## src/rtl/cp0_unit_if.sv

```systemverilog
// Bundle of decode strobes, mfc0 read data and fetch redirect signals for cp0_unit.
// No latency of its own; pure wiring between the core and the CP0 block.
// No backpressure: every strobe is consumed in the cycle it is presented.
//
// Signals (driven by the core side = master, consumed by cp0_unit = slave):
//   i_valid, i_pc_next, i_mtc0, i_eret, i_cp0_addr, i_cp0_wdata, i_irq  -> cp0_unit
//   o_cp0_rdata, o_redirect, o_redirect_pc, o_int_taken                 <- cp0_unit
interface cp0_unit_if #(
    parameter int IRQ_W = 6
);
    logic              i_valid;
    logic [31:0]       i_pc_next;
    logic              i_mtc0;
    logic              i_eret;
    logic [4:0]        i_cp0_addr;
    logic [31:0]       i_cp0_wdata;
    logic [IRQ_W-1:0]  i_irq;
    logic [31:0]       o_cp0_rdata;
    logic              o_redirect;
    logic [31:0]       o_redirect_pc;
    logic              o_int_taken;

    modport master (
        output i_valid, i_pc_next, i_mtc0, i_eret, i_cp0_addr, i_cp0_wdata, i_irq,
        input  o_cp0_rdata, o_redirect, o_redirect_pc, o_int_taken
    );

    modport slave (
        input  i_valid, i_pc_next, i_mtc0, i_eret, i_cp0_addr, i_cp0_wdata, i_irq,
        output o_cp0_rdata, o_redirect, o_redirect_pc, o_int_taken
    );
endinterface

```

## src/rtl/cp0_unit.sv

```systemverilog
// Coprocessor-0: Status/Cause/EPC/Count/Compare, interrupt arbitration and PC redirect.
// Reads and redirect outputs are combinational; state updates at the next rising edge;
// external IRQs reach Cause.IP three edges after assertion (2 sync flops + IP register).
// No backpressure: mtc0/eret/interrupt entry complete in the cycle i_valid is high.
//
// Ports:
//   i_clk       clock, rising edge
//   i_rst       asynchronous active-high reset
//   cp0         slave side of cp0_unit_if (decode strobes in, read data / redirect out)
module cp0_unit #(
    parameter logic [31:0] EXC_VECTOR = 32'h0000_0800,
    parameter int          IRQ_W      = 6
) (
    input  logic       i_clk,
    input  logic       i_rst,
    cp0_unit_if.slave  cp0
);

    // Register numbers (rd field of mfc0/mtc0)
    localparam logic [4:0] ADDR_COUNT   = 5'd9;
    localparam logic [4:0] ADDR_COMPARE = 5'd11;
    localparam logic [4:0] ADDR_STATUS  = 5'd12;
    localparam logic [4:0] ADDR_CAUSE   = 5'd13;
    localparam logic [4:0] ADDR_EPC     = 5'd14;

    // Bit position of the lowest interrupt line within Status.IM / Cause.IP
    localparam int IP_LSB = 10;

    // ------------------------------------------------------------------
    // State
    // ------------------------------------------------------------------
    logic [IRQ_W-1:0] irq_meta;     // first synchroniser stage
    logic [IRQ_W-1:0] irq_s;        // synchronised interrupt levels
    logic [IRQ_W-1:0] ip;           // Cause.IP
    logic             ti;           // Cause.TI (sticky timer interrupt)
    logic [31:0]      count;
    logic [31:0]      compare;
    logic [IRQ_W-1:0] im;           // Status.IM
    logic             exl;          // Status.EXL
    logic             ie;           // Status.IE
    logic [31:0]      epc;

    // ------------------------------------------------------------------
    // Per-cycle decisions
    // ------------------------------------------------------------------
    logic pend;
    logic take_eret;
    logic do_mtc0;
    logic take_int;
    logic wr_count;
    logic wr_compare;
    logic wr_status;
    logic wr_epc;
    logic timer_hit;
    logic [IRQ_W-1:0] ip_next;

    // Pending is computed purely from registered state so that an mtc0 in the
    // same cycle cannot create or cancel an interrupt combinationally.
    assign pend = ie & ~exl & (|(ip & im));

    // eret beats mtc0 beats interrupt entry; nothing happens without i_valid.
    always_comb begin
        take_eret = 1'b0;
        do_mtc0   = 1'b0;
        take_int  = 1'b0;
        if (cp0.i_valid) begin
            if (cp0.i_eret) begin
                take_eret = 1'b1;
            end else if (cp0.i_mtc0) begin
                do_mtc0 = 1'b1;
            end else if (pend) begin
                take_int = 1'b1;
            end
        end
    end

    assign wr_count   = do_mtc0 && (cp0.i_cp0_addr == ADDR_COUNT);
    assign wr_compare = do_mtc0 && (cp0.i_cp0_addr == ADDR_COMPARE);
    assign wr_status  = do_mtc0 && (cp0.i_cp0_addr == ADDR_STATUS);
    assign wr_epc     = do_mtc0 && (cp0.i_cp0_addr == ADDR_EPC);

    // Compare==0 disables the timer so that a cleared Compare cannot re-arm TI.
    assign timer_hit = (count == compare) && (compare != 32'd0);

    // The timer shares the top interrupt line with the last external IRQ.
    always_comb begin
        ip_next              = irq_s;
        ip_next[IRQ_W-1]     = irq_s[IRQ_W-1] | ti;
    end

    // ------------------------------------------------------------------
    // Interrupt synchroniser, Cause.IP and timer
    // ------------------------------------------------------------------
    always_ff @(posedge i_clk or posedge i_rst) begin
        if (i_rst) begin
            irq_meta <= '0;
            irq_s    <= '0;
            ip       <= '0;
        end else begin
            irq_meta <= cp0.i_irq;
            irq_s    <= irq_meta;
            ip       <= ip_next;
        end
    end

    always_ff @(posedge i_clk or posedge i_rst) begin
        if (i_rst) begin
            count   <= 32'd0;
            compare <= 32'd0;
            ti      <= 1'b0;
        end else begin
            // Software write to Count replaces this cycle's increment.
            if (wr_count) begin
                count <= cp0.i_cp0_wdata;
            end else begin
                count <= count + 32'd1;
            end

            if (wr_compare) begin
                compare <= cp0.i_cp0_wdata;
            end

            // Acknowledge (write to Compare) wins over a coincident match.
            if (wr_compare) begin
                ti <= 1'b0;
            end else if (timer_hit) begin
                ti <= 1'b1;
            end
        end
    end

    // ------------------------------------------------------------------
    // Status and EPC
    // ------------------------------------------------------------------
    always_ff @(posedge i_clk or posedge i_rst) begin
        if (i_rst) begin
            im  <= '0;
            exl <= 1'b0;
            ie  <= 1'b0;
        end else begin
            if (take_eret) begin
                exl <= 1'b0;
            end else if (wr_status) begin
                im  <= cp0.i_cp0_wdata[IP_LSB +: IRQ_W];
                exl <= cp0.i_cp0_wdata[1];
                ie  <= cp0.i_cp0_wdata[0];
            end else if (take_int) begin
                exl <= 1'b1;
            end
        end
    end

    always_ff @(posedge i_clk or posedge i_rst) begin
        if (i_rst) begin
            epc <= 32'd0;
        end else begin
            if (wr_epc) begin
                epc <= cp0.i_cp0_wdata;
            end else if (take_int) begin
                // Return to the instruction that would have executed next.
                epc <= cp0.i_pc_next;
            end
        end
    end

    // ------------------------------------------------------------------
    // mfc0 read mux
    // ------------------------------------------------------------------
    logic [31:0] status_word;
    logic [31:0] cause_word;

    always_comb begin
        status_word                   = 32'd0;
        status_word[IP_LSB +: IRQ_W]  = im;
        status_word[1]                = exl;
        status_word[0]                = ie;

        cause_word                    = 32'd0;
        cause_word[30]                = ti;
        cause_word[IP_LSB +: IRQ_W]   = ip;
    end

    always_comb begin
        cp0.o_cp0_rdata = 32'd0;
        case (cp0.i_cp0_addr)
            ADDR_COUNT:   cp0.o_cp0_rdata = count;
            ADDR_COMPARE: cp0.o_cp0_rdata = compare;
            ADDR_STATUS:  cp0.o_cp0_rdata = status_word;
            ADDR_CAUSE:   cp0.o_cp0_rdata = cause_word;
            ADDR_EPC:     cp0.o_cp0_rdata = epc;
            default:      cp0.o_cp0_rdata = 32'd0;
        endcase
    end

    // ------------------------------------------------------------------
    // Fetch redirect (suppressed while reset is asserted)
    // ------------------------------------------------------------------
    always_comb begin
        cp0.o_redirect    = ~i_rst & (take_eret | take_int);
        cp0.o_int_taken   = ~i_rst & take_int;
        cp0.o_redirect_pc = take_eret ? epc : EXC_VECTOR;
    end

endmodule
```

## src/flat_wrapper.sv

```systemverilog
// flat-port wrapper written by rule: the top's interface ports become plain ports
module cp0_unit_flat 
#(
    parameter logic [31:0] EXC_VECTOR = 32'h0000_0800,
    parameter int          IRQ_W      = 6
)
  (i_clk, i_rst, cp0_i_valid, cp0_i_pc_next, cp0_i_mtc0, cp0_i_eret, cp0_i_cp0_addr, cp0_i_cp0_wdata, cp0_i_irq, cp0_o_cp0_rdata, cp0_o_redirect, cp0_o_redirect_pc, cp0_o_int_taken);
  cp0_unit_if #(.IRQ_W(IRQ_W)) cp0_i ();
  input  logic i_clk;
  input  logic i_rst;
  input wire logic [$bits(cp0_i.i_valid)-1:0] cp0_i_valid;
  input wire logic [$bits(cp0_i.i_pc_next)-1:0] cp0_i_pc_next;
  input wire logic [$bits(cp0_i.i_mtc0)-1:0] cp0_i_mtc0;
  input wire logic [$bits(cp0_i.i_eret)-1:0] cp0_i_eret;
  input wire logic [$bits(cp0_i.i_cp0_addr)-1:0] cp0_i_cp0_addr;
  input wire logic [$bits(cp0_i.i_cp0_wdata)-1:0] cp0_i_cp0_wdata;
  input wire logic [$bits(cp0_i.i_irq)-1:0] cp0_i_irq;
  output wire logic [$bits(cp0_i.o_cp0_rdata)-1:0] cp0_o_cp0_rdata;
  output wire logic [$bits(cp0_i.o_redirect)-1:0] cp0_o_redirect;
  output wire logic [$bits(cp0_i.o_redirect_pc)-1:0] cp0_o_redirect_pc;
  output wire logic [$bits(cp0_i.o_int_taken)-1:0] cp0_o_int_taken;
  assign cp0_i.i_valid = cp0_i_valid;
  assign cp0_i.i_pc_next = cp0_i_pc_next;
  assign cp0_i.i_mtc0 = cp0_i_mtc0;
  assign cp0_i.i_eret = cp0_i_eret;
  assign cp0_i.i_cp0_addr = cp0_i_cp0_addr;
  assign cp0_i.i_cp0_wdata = cp0_i_cp0_wdata;
  assign cp0_i.i_irq = cp0_i_irq;
  assign cp0_o_cp0_rdata = cp0_i.o_cp0_rdata;
  assign cp0_o_redirect = cp0_i.o_redirect;
  assign cp0_o_redirect_pc = cp0_i.o_redirect_pc;
  assign cp0_o_int_taken = cp0_i.o_int_taken;
  cp0_unit #(.EXC_VECTOR(EXC_VECTOR), .IRQ_W(IRQ_W)) u_core (.i_clk(i_clk), .i_rst(i_rst), .cp0(cp0_i));
endmodule
```

## config.mk

```make
export PLATFORM = asap7
export DESIGN_NAME = cp0_unit_flat
export DESIGN_NICKNAME = d
export VERILOG_FILES = /design/src/rtl/cp0_unit_if.sv /design/src/rtl/cp0_unit.sv /design/src/flat_wrapper.sv
export SDC_FILE = /design/constraint.sdc
export NUM_CORES = 1
export LEC_CHECK = 0
export ABC_AREA = 1
export BUFFER_PORTS_ARGS = -buffer_cell BUFx2_ASAP7_75t_R
export CAP_MARGIN = 20
export CORE_ASPECT_RATIO = 0.6
export CORE_UTILIZATION = 31
export CORNER = TC
export CTS_CLUSTER_SIZE = 20
export DETAILED_ROUTE_END_ITERATION = 8
export PLACE_DENSITY_LB_ADDON = 0.3
export SYNTH_ARGS = -nofsm -noshare
export SYNTH_HDL_FRONTEND = slang
export SYNTH_SLANG_ARGS = --single-unit
```

## constraint.sdc

```tcl
# times in ps, capacitances in fF
create_clock -name i_clk -period 560 [get_ports i_clk]
set_clock_uncertainty 5 [all_clocks]
set_input_delay 112 -clock i_clk [delete_from_list [all_inputs] [get_ports i_clk]]
set_output_delay 112 -clock i_clk [all_outputs]
set_load 1 [all_outputs]
```

; ---- Word level (Yosys, flattened, before mapping)
; Cells that the tools add are included.
[totals]
register_bits = 123
inputBits = 80
output_inout_bits = 66
[op_classes]
addsub = 1
n_eq_ne = 6
n_mux = 19
bitwise_logic = 10
reduce_logical = 11
[ops]
columns = operator, count
row1 = $pmux W32 S5, 1
row2 = $mux W32, 4
row3 = $add A32 B1 Y32 const B, 1
row4 = $eq A32 B32 Y1, 1
row5 = $reduce_bool A32 Y1, 1
row6 = $eq A5 B4 Y1 const B, 5
row7 = $mux W1, 14
row8 = $and A6 B6 Y6, 1
row9 = $reduce_or A6 Y1, 1
row10 = $logic_and A1 B1 Y1, 5
row11 = $and A1 B1 Y1, 4
row12 = $reduce_bool A2 Y1, 2
row13 = $not A1 Y1, 3
row14 = $reduce_bool A3 Y1, 1
row15 = $or A1 B1 Y1, 2
row16 = $reduce_and A2 Y1, 1

; ---- Longest topological paths before layout
; Gate-level depths: netlist (run 1).
[logic_depth]
depth_word = 10
mapped_depth = 9
ltp_nobuf = 9

; ---- Worst setup path after synthesis (run 1)
; No wires, ideal clock.
[synth_path]
kind = input to output
start = in cp0_i_cp0_addr[0]
end = out cp0_o_cp0_rdata[19]
arrival_ps = 266.6
required_time_ps = 443.0
path_slack_ps = 176.4
stages = 6
n_path_buf = 2
path_cell_list = INVx1 -> AND3x1 -> AND2x4 -> BUFx2 -> BUFx2 -> AO221x1
[synth_via]
elab_chain_cells = 2
[synth_lines]
columns = item, line_no
row1 = from (decl), flat_wrapper.sv:15  ; input wire logic [$bits(cp0_i.i_cp0_addr)-1:0] cp0_i_cp0_addr;
row2 = $eq A5 B4 Y1, cp0_unit.sv:185  ; case (cp0.i_cp0_addr)
row3 = $pmux W32 S5 *, cp0_unit.sv:185
row4 = to (decl), flat_wrapper.sv:18  ; output wire logic [$bits(cp0_i.o_cp0_rdata)-1:0] cp0_o_cp0_rdata;
; Mark *: on every way between the ends. The rest lies on a longest branch, timed or not.

; ---- Final worst setup path (run 1)
[layout_path]
start = in cp0_i_cp0_addr[1]
end = out cp0_o_cp0_rdata[20]
; The elaborated chain is that of the path after synthesis.

==> results of run 1 <==
-- cells by family (layout without fill, tap and decap cells) --
logic type                Yosys count  after routing
AOI/OAI and AO/OA                 232            232
xor gates and xnor gates           47             47
buffers and inverters             153            292
DFF                               123            123
other                               1            123
and+or+nand+nor                   311            311
-- critical path: stages --
cell and delay, ps:
BUFx2_ASAP7_75t_R 19, INVx1_ASAP7_75t_R 11, NOR2x1_ASAP7_75t_R 21, NAND2x2_ASAP7_75t_R 39, BUFx3_ASAP7_75t_R 56, NOR2x1_ASAP7_75t_R 19, AO221x1_ASAP7_75t_R 33, BUFx2_ASAP7_75t_R 21
-- final timing paths --
| path | slack, ps | depth (start not counted) | end | startpoint |
|---|---|---|---|---|
| worst max-delay path | 100 | 8 | cp0_o_cp0_rdata[20] | cp0_i_cp0_addr[1] |
| min in group asynchronous | 67 | 2 | u_core.epc[2] | i_rst |
| worst max register to register | 243 | 7 | u_core.count[31] | u_core.count[0] |
| max in group asynchronous | 352 | 3 | u_core.count[25] | i_rst |
| worst min-delay path | 30 | 1 | u_core.irq_meta[3] | cp0_i_irq[3] |
| worst min register to register | 37 | 1 | u_core.irq_s[5] | u_core.irq_meta[5] |
-- power groups by stage --
stage | sequential, uW | combinational, uW | clock, uW
after detailed placement | 322 | 216 | 0
after global routing | 321 | 227 | 382
final | 318 | 216 | 368
after CTS | 318 | 216 | 372
after global placement | 322 | 215 | 0
after floorplan | 314 | 178 | 0
-- per-layer routing --
metal	vias up	part of all wire (%)	wire length (um)
M3	586	42	1370
M4	132	9.3	302
M7	-	0	0
M1	3243	-	-
M2	5113	44	1430
M5	0	4.3	139
M6	0	0	0
-- stage by stage --
| stage | setup slack, ps | hold WS, ps | util, % |
|---|---|---|---|
| 3_5_place_dp | 103 | 42.1 | 36.4 |
| 6_report | 99.7 | 29.7 | 38.3 |
| 2_1_floorplan | 113 | 41.6 | - |
| 4_1_cts | 102 | 25.7 | 38.3 |
| 5_1_grt | 92.3 | 25.3 | 38.3 |
| 3_3_place_gp | 105 | 42.1 | 36.4 |
-- flip-flops by register name (all words and copies together), names as in the netlist --
name	cells
u_core.compare	32
u_core.count	32
u_core.epc	32
u_core.exl	1
u_core.ie	1
u_core.im	6
u_core.ip	6
u_core.irq_meta	6
u_core.irq_s	6
u_core.ti	1
-- placed cells by master, fill, tap and decap left out, drive strengths merged, types with 32 or more instances in the layout --
cell type	instances
OAI22	33
BUF	183
AOI21	44
TIEHI	123
NAND2	72
AND3	46
INV	109
NOR2	133
XNOR2	32
DFFASRHQN	123
AO21	89
-- area by class of cell --
cell class | instances | area [um2] | share of cell area, %
Clock inverter | 8 | 0.729 | 0.508
Sequential cell | 123 | 46.6 | 32.5
Timing Repair Buffer | 161 | 12.1 | 8.46
Tie cell | 123 | 5.38 | 3.75
Clock buffer | 22 | 6.14 | 4.28
Tap cell | 138 | 4.02 | 2.80
Multi-Input combinational cell | 590 | 64.0 | 44.6
Inverter | 101 | 4.51 | 3.14
==> metrics.md, run 1 <==
| Metric | Value |
|---|---|
| Clock Latency Late Sink | 81 ps |
| Crit Path Category | input port to output port |
| Area of the placeable core | 375 um2 |
| Nature of the critical path endpoint | output port |
| Clock buffers created by TritonCTS | 17 |
| Final clock period utilization by the worst path | 82.2% |
| # diodes | 0 |
| Final Hold Vio Count | 0 |
| Post-synth top flop | DFFASRHQNx1_ASAP7_75t_R |
| Number of instances in the synthesized netlist | 867 |
| Path type of the worst min-delay path | input port to flip-flop |
| Maximum vdd ir drop | 2.31 mV |
| Share of the synthesized area in the top cell type | 39.1% |
| Biggest fanout along the worst timing path | 17 |
| Final design area excluding fillers | 144 um2 |
| Wire length of the first global-routing pass | 4740 um |
| Final std cells w/o fill | 1,266 |
| Power share of the sequential group | 35.2% |
| Launching element type of the critical path | input port |
| M2 track utilization from global routing | 21.7% |
| Die outline area | 470 um2 |
| Gpl congestion | 0.579 |
| Most numerous cell types in the synthesized netlist | NOR2x1_ASAP7_75t_R (129), DFFASRHQNx1_ASAP7_75t_R (123), INVx1_ASAP7_75t_R (98) |
| Worst-margin pin slew | 278 ps |
| Number of distinct library cells after synthesis | 39 |
| Arrival time reported for the critical path endpoint | 343 ps |
| Clock-pin slew on the worst setup and hold paths | 12 ps |
| Final antenna-violating net count | 0 |
| Post-CTS Hold Fix Bufs | 0 |
| Worst path required time | 443 ps |
| DR WL/cell | 2.56 um |
| Post-synthesis adder-cell area fraction | 0% |
| DR iter-0 viols | 212 |
| H-tree depth reported by CTS | 4 |
| Register area share after synthesis | 39.1% |
| Setup_tns | 0 ps |
| DR pass1 iterations | 4 |
| Total power | 902 uW |
| Height of the die | 17.2 um |
| Final number of setup-violating endpoints | 0 |
| Switching power share of the total | 31.7% |
| Post CTS Setup Buffer Count | 0 |
| Dpl hpwl | 2460 um |
| M4 Resource Use GR | 2.88% |
| Routed vias/inst | 7.17 |
| Cell area power density | 6290 mW/mm2 |
| Clock Path Buffers | 2 |
| Leakage | 0.111 uW |
| Number of placed cells counting well taps | 1,236 |
| Main combinational cell family by area after synthesis | simple AND/OR/NAND/NOR gates |
| Synth warn | 1 |
| Layer with the highest usage | M2 |
| Maximum clock rate | 2170 MHz |
| Maximum number of pins on one net before global-route repair | 91 |
| Number of buffers inserted by port buffering | 145 |
| Max-slew violations | 0 |
| Result of the run | complete, no violations |
| Number of global-route vias before repair | 8,013 |
| Placed standard-cell area | 137 um2 |
| RSZ-0062 raised after global routing | no |
| Synth Register Bits | 123 |
| Fraction of the mapped netlist area in simple logic gates | 25.2% |
| Routed via count | 9,074 |
| Sw Pwr | 286 uW |
| X dimension of the die | 27.3 um |
| Synthesized area | 119 um2 |
| Clk network pwr share | 40.8% |
| Minimum clock period after layout | 460 ps |
| Number of remaining DRC errors | 0 |
| # clock sinks | 123 |
| Share of the synthesized area in compound gates (AO/OA/AOI/OAI) | 22.1% |
| Share of final-layout standard cells stronger than drive strength 1 | 25.9% |
| Starting density of the core | 31.8% |
| Parity-gate share of the synthesized area counting xor and xnor cells | 6.36% |
| Cell types with the largest area share after synthesis | DFFASRHQNx1_ASAP7_75t_R (39%), NOR2x1_ASAP7_75t_R (9.5%), AO21x1_ASAP7_75t_R (6.5%) |
| Internal portion of total power | 616 uW |
| GR Layer Usage M3 | 14.2% |
| Global router's overall resource usage | 8.37% |
| Syn Area/Cell | 0.138 um2 |
| Clock tree from TritonCTS | built |
| Count of standard-cell rows | 55 |
| Fraction of registers with async set/reset | 100% |
| Combinational group share of total power | 23.9% |
| Total Routed Length | 3240 um |
| Overall overflow remaining after global route | 0 |
| Leading cell type by number of instances after synthesis | NOR2x1_ASAP7_75t_R |
| Post-layout nets | 1,197 |
| I/O pin cnt | 146 |
| Cts repair resizes | 0 |
| Post-synthesis to final-layout area growth | 20.4% |
| Library cell used as clock root buffer | BUFx8_ASAP7_75t_R |
| Leading area contributor after synthesis | DFFASRHQNx1_ASAP7_75t_R |
| Number of fillers in the final layout | 1,935 |
| Worst slew slack as a fraction of its limit | 13.2% |
| Max-capacitance violation count | 0 |
(Power assumes the default switching activity.)
==> run 2, diff against run 1 <==
==> constraint.sdc (replaced) <==
# times in ps, capacitances in fF
create_clock -name i_clk -period 420 [get_ports i_clk]
set_clock_uncertainty 5 [all_clocks]
set_input_delay 84 -clock i_clk [delete_from_list [all_inputs] [get_ports i_clk]]
set_output_delay 84 -clock i_clk [all_outputs]
set_load 1 [all_outputs]
==> metrics.md, run 2 (synthesis gave the netlist of run 1 again) <==
| Metric | Value |
|---|---|
| # diodes | 0 |
| Crit Path Category | input port to output port |
| Total power | 1210 uW |
| Clock Latency Late Sink | 80 ps |
| Dpl hpwl | 2540 um |
| Worst-margin pin slew | 173 ps |
| Height of the die | 17.2 um |
| I/O pin cnt | 146 |
| Post-Route Utilization | 38.7% |
| Result of the run | complete, no violations |
| Library cell used as clock root buffer | BUFx8_ASAP7_75t_R |
| Overall overflow remaining after global route | 0 |
| Largest regs | u_core.compare x32, u_core.count x32, u_core.epc x32 |
| Path type of the worst min-delay path | input port to flip-flop |
| Maximum clock rate | 2570 MHz |
| DR WL/cell | 2.53 um |
| Endpoint of the worst hold-timing path | u_core.irq_meta[1] |
| Reg2Reg Launch Point | u_core.count[0] |
| Clock buffers created by TritonCTS | 17 |
| Multi-input gate area | 64.0 um2 |
| Number of buffers inserted by port buffering | 145 |
| Origin of the worst min-delay path | cp0_i_irq[1] |
| Max-capacitance violation count | 0 |
| Final Hold Vio Count | 0 |
| Most frequent standard cell in the layout excluding fill and tap cells | BUFx2_ASAP7_75t_R |
| Worst-case register-to-register setup slack | 100 ps |
| Cell area power density | 8370 mW/mm2 |
| Post-synthesis to final-layout area growth | 21.6% |
| Count of standard-cell rows | 55 |
| RSZ-0062 raised after global routing | no |
| Post-CTS Hold Fix Bufs | 4 |
| Worst slew slack as a fraction of its limit | 45.9% |
| Total area of sequential cells | 46.6 um2 |
| Total Routed Length | 3240 um |
| Wire length of the first global-routing pass | 4840 um |
| Area of the placeable core | 375 um2 |
| Post CTS Setup Buffer Count | 0 |
| Number of cells on the worst hold path | 2 |
| Maximum number of pins on one net before global-route repair | 60 |
| Routed vias/inst | 7.14 |
| Worst reg2reg path depth | 7 |
| Final antenna-violating net count | 0 |
| Clock Path Buffers | 2 |
| Most frequent cells in the layout | BUFx2_ASAP7_75t_R (153), NOR2x1_ASAP7_75t_R (129), DFFASRHQNx1_ASAP7_75t_R (123), TIEHIx1_ASAP7_75t_R (123), INVx1_ASAP7_75t_R (97) |
| Maximum vdd ir drop | 2.90 mV |
| Gpl congestion | 0.576 |
| Worst Setup Slack, final | 31.4 ps |
| DR pass1 iterations | 4 |
| Setup_tns | 0 ps |
| Starting density of the core | 31.8% |
| Launching element type of the critical path | input port |
| # clock sinks | 123 |
| Nature of the critical path endpoint | output port |
| Number of remaining DRC errors | 0 |
| Final Hold Slack | 18.4 ps |
| Worst path required time | 331 ps |
| Routed via count | 9,166 |
| Final clock period utilization by the worst path | 92.5% |
| RR Endpoint | u_core.count[31] |
| Minimum clock period after layout | 389 ps |
| DR iter-0 viols | 211 |
| Biggest fanout along the worst timing path | 24 |
| Arrival time reported for the critical path endpoint | 300 ps |
| Global router's overall resource usage | 8.45% |
| Number of global-route vias before repair | 8,256 |
| Number of fillers in the final layout | 1,910 |
| Cts repair resizes | 0 |
| Leakage | 0.114 uW |
| X dimension of the die | 27.3 um |
| Clock-pin slew on the worst setup and hold paths | 13 ps |
| H-tree depth reported by CTS | 4 |
| Post-layout nets | 1,212 |
| Max-slew violations | 0 |
| Die outline area | 470 um2 |
| Clock tree from TritonCTS | built |
| Pre-CTS setup slack | 32.9 ps |
| Share of final-layout standard cells stronger than drive strength 1 | 27.0% |
| Final number of setup-violating endpoints | 0 |
run 2: cell types whose count changed in the layout (fill, tap and decap cells not counted), sizes merged:
cell | before | now
BUF | 183 | 200
run 2: worst max-delay path, cell delays in order:
cell	delay, ps
BUFx2_ASAP7_75t_R	17
INVx1_ASAP7_75t_R	11
AND3x1_ASAP7_75t_R	35
AND2x4_ASAP7_75t_R	45
BUFx3_ASAP7_75t_R	46
AO221x1_ASAP7_75t_R	32
BUFx2_ASAP7_75t_R	20
run 2: worst max path at each step:
| stage | from | end | slack, ps | cells after the start |
|---|---|---|---|---|
| 6_report | cp0_i_cp0_addr[0] | cp0_o_cp0_rdata[17] | 31 | 7 |
| 3_5_place_dp | cp0_i_cp0_addr[0] | cp0_o_cp0_rdata[18] | 33 | 7 |
| 5_1_grt | cp0_i_cp0_addr[0] | cp0_o_cp0_rdata[17] | 23 | 7 |
| 3_3_place_gp | cp0_i_cp0_addr[0] | cp0_o_cp0_rdata[18] | 35 | 7 |
| 4_1_cts | cp0_i_cp0_addr[0] | cp0_o_cp0_rdata[18] | 33 | 7 |
| 2_1_floorplan | i_rst | u_core.compare[0] | 0.6 | 1 |
run 2: routing by layer:
layer / up-vias / GRT usage, % / routed length (um)
M7: - / 0 / 0
M4: 132 / 2.72 / 267
M5: 0 / 2.16 / 114
M3: 560 / 14.9 / 1420
M2: 5199 / 22.0 / 1440
M1: 3275 / - / -
M6: 0 / 0 / 0
run 2: power breakdown:
part / internal [uW] / switching (uW) / total (uW)
logic: 146 / 145 / 291
clock network: 327 / 173 / 500
registers: 361 / 62.1 / 423
run 2: metrics by stage:
| step | std cells | cell area, um2 |
|---|---|---|
| 3_5_place_dp | 1245 | 138 |
| 3_3_place_gp | 1245 | 138 |
| 6_report | 1283 | 145 |
| 2_1_floorplan | 989 | 125 |
| 4_1_cts | 1281 | 145 |
| 5_1_grt | 1283 | 145 |
run 2: layout make-up:
class	count	area share, %
clock buffer	24	4.42
timing repair buffer	176	9.26
tie	123	3.71
tap	138	2.77
sequential	123	32.1
clock inverter	8	0.462
multi-input combinational	590	44.1
inverter	101	3.11
==> run 3, diff against run 2 <==
--- a/config.mk
+++ b/config.mk
@@ -5,15 +5,13 @@
 export SDC_FILE = /design/constraint.sdc
 export NUM_CORES = 1
 export LEC_CHECK = 0
-export ABC_AREA = 1
-export BUFFER_PORTS_ARGS = -buffer_cell BUFx2_ASAP7_75t_R
 export CAP_MARGIN = 20
 export CORE_ASPECT_RATIO = 0.6
 export CORE_UTILIZATION = 31
 export CORNER = TC
 export CTS_CLUSTER_SIZE = 20
 export DETAILED_ROUTE_END_ITERATION = 8
-export PLACE_DENSITY_LB_ADDON = 0.3
+export DONT_BUFFER_PORTS = 1
 export SYNTH_ARGS = -nofsm -noshare
 export SYNTH_HDL_FRONTEND = slang
 export SYNTH_SLANG_ARGS = --single-unit
==> metrics.md, run 3 <==
| Metric | Value |
|---|---|
| Worst reg2reg path depth | 6 |
| Pre-CTS setup slack | 56.1 ps |
| Worst slew slack as a fraction of its limit | 55.2% |
| Largest regs | u_core.compare x32, u_core.count x32, u_core.epc x32 |
| # diodes | 0 |
| Clock buffers created by TritonCTS | 17 |
| Total Routed Length | 3270 um |
| DR WL/cell | 3.25 um |
| Fraction of registers with async set/reset | 100% |
| Worst-margin pin slew | 143 ps |
| Number of global-route vias before repair | 7,162 |
| Minimum clock period after layout | 385 ps |
| Crit Path Category | flip-flop to output port |
| RSZ-0062 raised after global routing | no |
| Final antenna-violating net count | 0 |
| Final std cells w/o fill | 1,007 |
| Endpoint of the worst hold-timing path | u_core.count[13] |
| Clock Path Buffers | 2 |
| Register area share after synthesis | 42.5% |
| Path type of the worst min-delay path | input port to flip-flop |
| Number of fillers in the final layout | 1,636 |
| Arrival time reported for the critical path endpoint | 296 ps |
| Final Hold Vio Count | 0 |
| Origin of the worst min-delay path | cp0_i_cp0_wdata[13] |
| Count of standard-cell rows | 53 |
| Biggest fanout along the worst timing path | 12 |
| Starting density of the core | 31.6% |
| Most numerous cell types in the synthesized netlist | DFFASRHQNx1_ASAP7_75t_R (123), OA21x2_ASAP7_75t_R (103), NAND2x1_ASAP7_75t_R (91) |
| Worst Setup Slack, final | 35.4 ps |
| Worst-case register-to-register setup slack | 59 ps |
| # clock sinks | 123 |
| Cell types with the largest area share after synthesis | DFFASRHQNx1_ASAP7_75t_R (42%), OA21x2_ASAP7_75t_R (9.6%), NAND2x1_ASAP7_75t_R (7.3%) |
| Placed standard-cell area | 116 um2 |
| Launching element type of the critical path | flip-flop |
| Number of cells on the worst hold path | 1 |
| X dimension of the die | 26.3 um |
| Synth warn | 1 |
| Share of the synthesized area in the top cell type | 42.5% |
| Maximum clock rate | 2600 MHz |
| Kind of cell adding the most delay to the critical path | simple AND/OR/NAND/NOR gates |
| Delay of the slowest cell on the worst path | 66 ps |
| Library cell used as clock root buffer | BUFx8_ASAP7_75t_R |
| DR iter-0 viols | 290 |
| Final design area excluding fillers | 125 um2 |
| Die outline area | 436 um2 |
| Reg2Reg Launch Point | u_core.count[2] |
| Number of buffers inserted by port buffering | 0 |
| Synth Register Bits | 123 |
| Sum of buffers and inverters on the critical path | 1 |
| Number of distinct library cells after synthesis | 34 |
| Max stage delay cell, worst path | DFFASRHQNx1_ASAP7_75t_R |
| Height of the die | 16.6 um |
| Critical Path, Cell by Cell | OA22x2 > AND3x1 > NOR2x1 > BUFx3 > AND2x2 |
| Setup_tns | 0 ps |
| Final clock period utilization by the worst path | 91.6% |
| Dpl hpwl | 2390 um |
| Clock Latency Late Sink | 81 ps |
| Post-layout nets | 970 |
| Maximum vdd ir drop | 3.67 mV |
| I/O pin cnt | 146 |
| Wire length of the first global-routing pass | 4710 um |
| Routed vias/inst | 8.42 |
| Leakage | 0.0943 uW |
| Maximum number of pins on one net before global-route repair | 124 |
| Leading cell type by number of instances after synthesis | DFFASRHQNx1_ASAP7_75t_R |
| Worst path required time | 331 ps |
| Cts repair resizes | 0 |
| Most frequent cells in the layout | DFFASRHQNx1_ASAP7_75t_R (123), TIEHIx1_ASAP7_75t_R (123), OA21x2_ASAP7_75t_R (103), NAND2x1_ASAP7_75t_R (91), INVx1_ASAP7_75t_R (63) |
| DR pass1 iterations | 5 |
| Area of the placeable core | 347 um2 |
| Routed via count | 8,481 |
| Number of placed cells counting well taps | 960 |
| Max-capacitance violation count | 0 |
| Number of remaining DRC errors | 0 |
| Result of the run | complete, no violations |
| Gpl congestion | 0.581 |
| Clock tree from TritonCTS | built |
| Max-slew violations | 0 |
| Number of instances in the synthesized netlist | 768 |
| Final number of setup-violating endpoints | 0 |
| Leading area contributor after synthesis | DFFASRHQNx1_ASAP7_75t_R |
| Nature of the critical path endpoint | output port |
| Post-synthesis to final-layout area growth | 13.7% |
| Global router's overall resource usage | 8.99% |
| RR Endpoint | u_core.count[20] |
| Synthesized area | 110 um2 |
| Post-synth top flop | DFFASRHQNx1_ASAP7_75t_R |
| Share of final-layout standard cells stronger than drive strength 1 | 30.7% |
| Overall overflow remaining after global route | 0 |
| Cell area power density | 9750 mW/mm2 |
| Syn Area/Cell | 0.143 um2 |
| Clock-pin slew on the worst setup and hold paths | 13 ps |
| H-tree depth reported by CTS | 4 |
## run 3: metal layers
metal	up-vias	global-route usage (%)	routed length [um]	share of wire, %
M1	2828	-	-	-
M2	4792	22.2	1270	39
M3	728	15.1	1370	42
M4	133	3.86	453	14
M5	0	3.59	175	5.4
M6	0	0	0	0
M7	-	0	0	0
## run 3: cell type report
cell class                 count  area, um2  area share [%]
inverter                      64       2.84            2.28
sequential                   123       46.6            37.3
clock inverter                 4      0.306           0.245
multi-input combinational    515       55.5            44.4
tie                          123       5.38            4.31
tap                          106       3.09            2.48
timing repair buffer          46       4.43            3.55
clock buffer                  26       6.72            5.38
## run 3: per-stage QoR
stage	utilization [%]	power, uW	hold slack (ps)
after floorplan	-	679	41.6
after global placement	33.5	715	41.7
after detailed placement	33.5	715	41.9
after CTS	35.8	1220	0.154
after global routing	36.0	1250	1.19
final	36.0	1220	4.99
## run 3: how the worst max path moves through the flow
stage	start	endpoint	slack (ps)	cells past startpoint
global route	u_core.exl	cp0_o_int_taken	26	5
CTS	u_core.exl	cp0_o_int_taken	34	5
floorplan	i_rst	cp0_o_int_taken	13	2
finish	u_core.im[5]	cp0_o_int_taken	35	5
global placement	cp0_i_cp0_addr[0]	u_core.compare[27]	60	6
detailed placement	cp0_i_cp0_addr[0]	u_core.compare[0]	56	6
## run 3: power by group
group	internal (uW)	switching, uW
logic	173	115
clock network	336	165
registers	360	69.1
## run 3: repair_timing
item | 4_1_cts | 5_1_grt
setup buffers | 0 | 0
hold buffers | 15 | 1
endpoints found under the hold margin | 10 | 1
## run 3: cells by family after synthesis
family / Yosys count / share of synthesized area [%]
other cells: 1 / 0.0398
simple gates: 235 / 19.6
flops: 123 / 42.5
xor+xnor: 43 / 6.28
compound gates: 237 / 24.7
buf+inv: 129 / 6.98
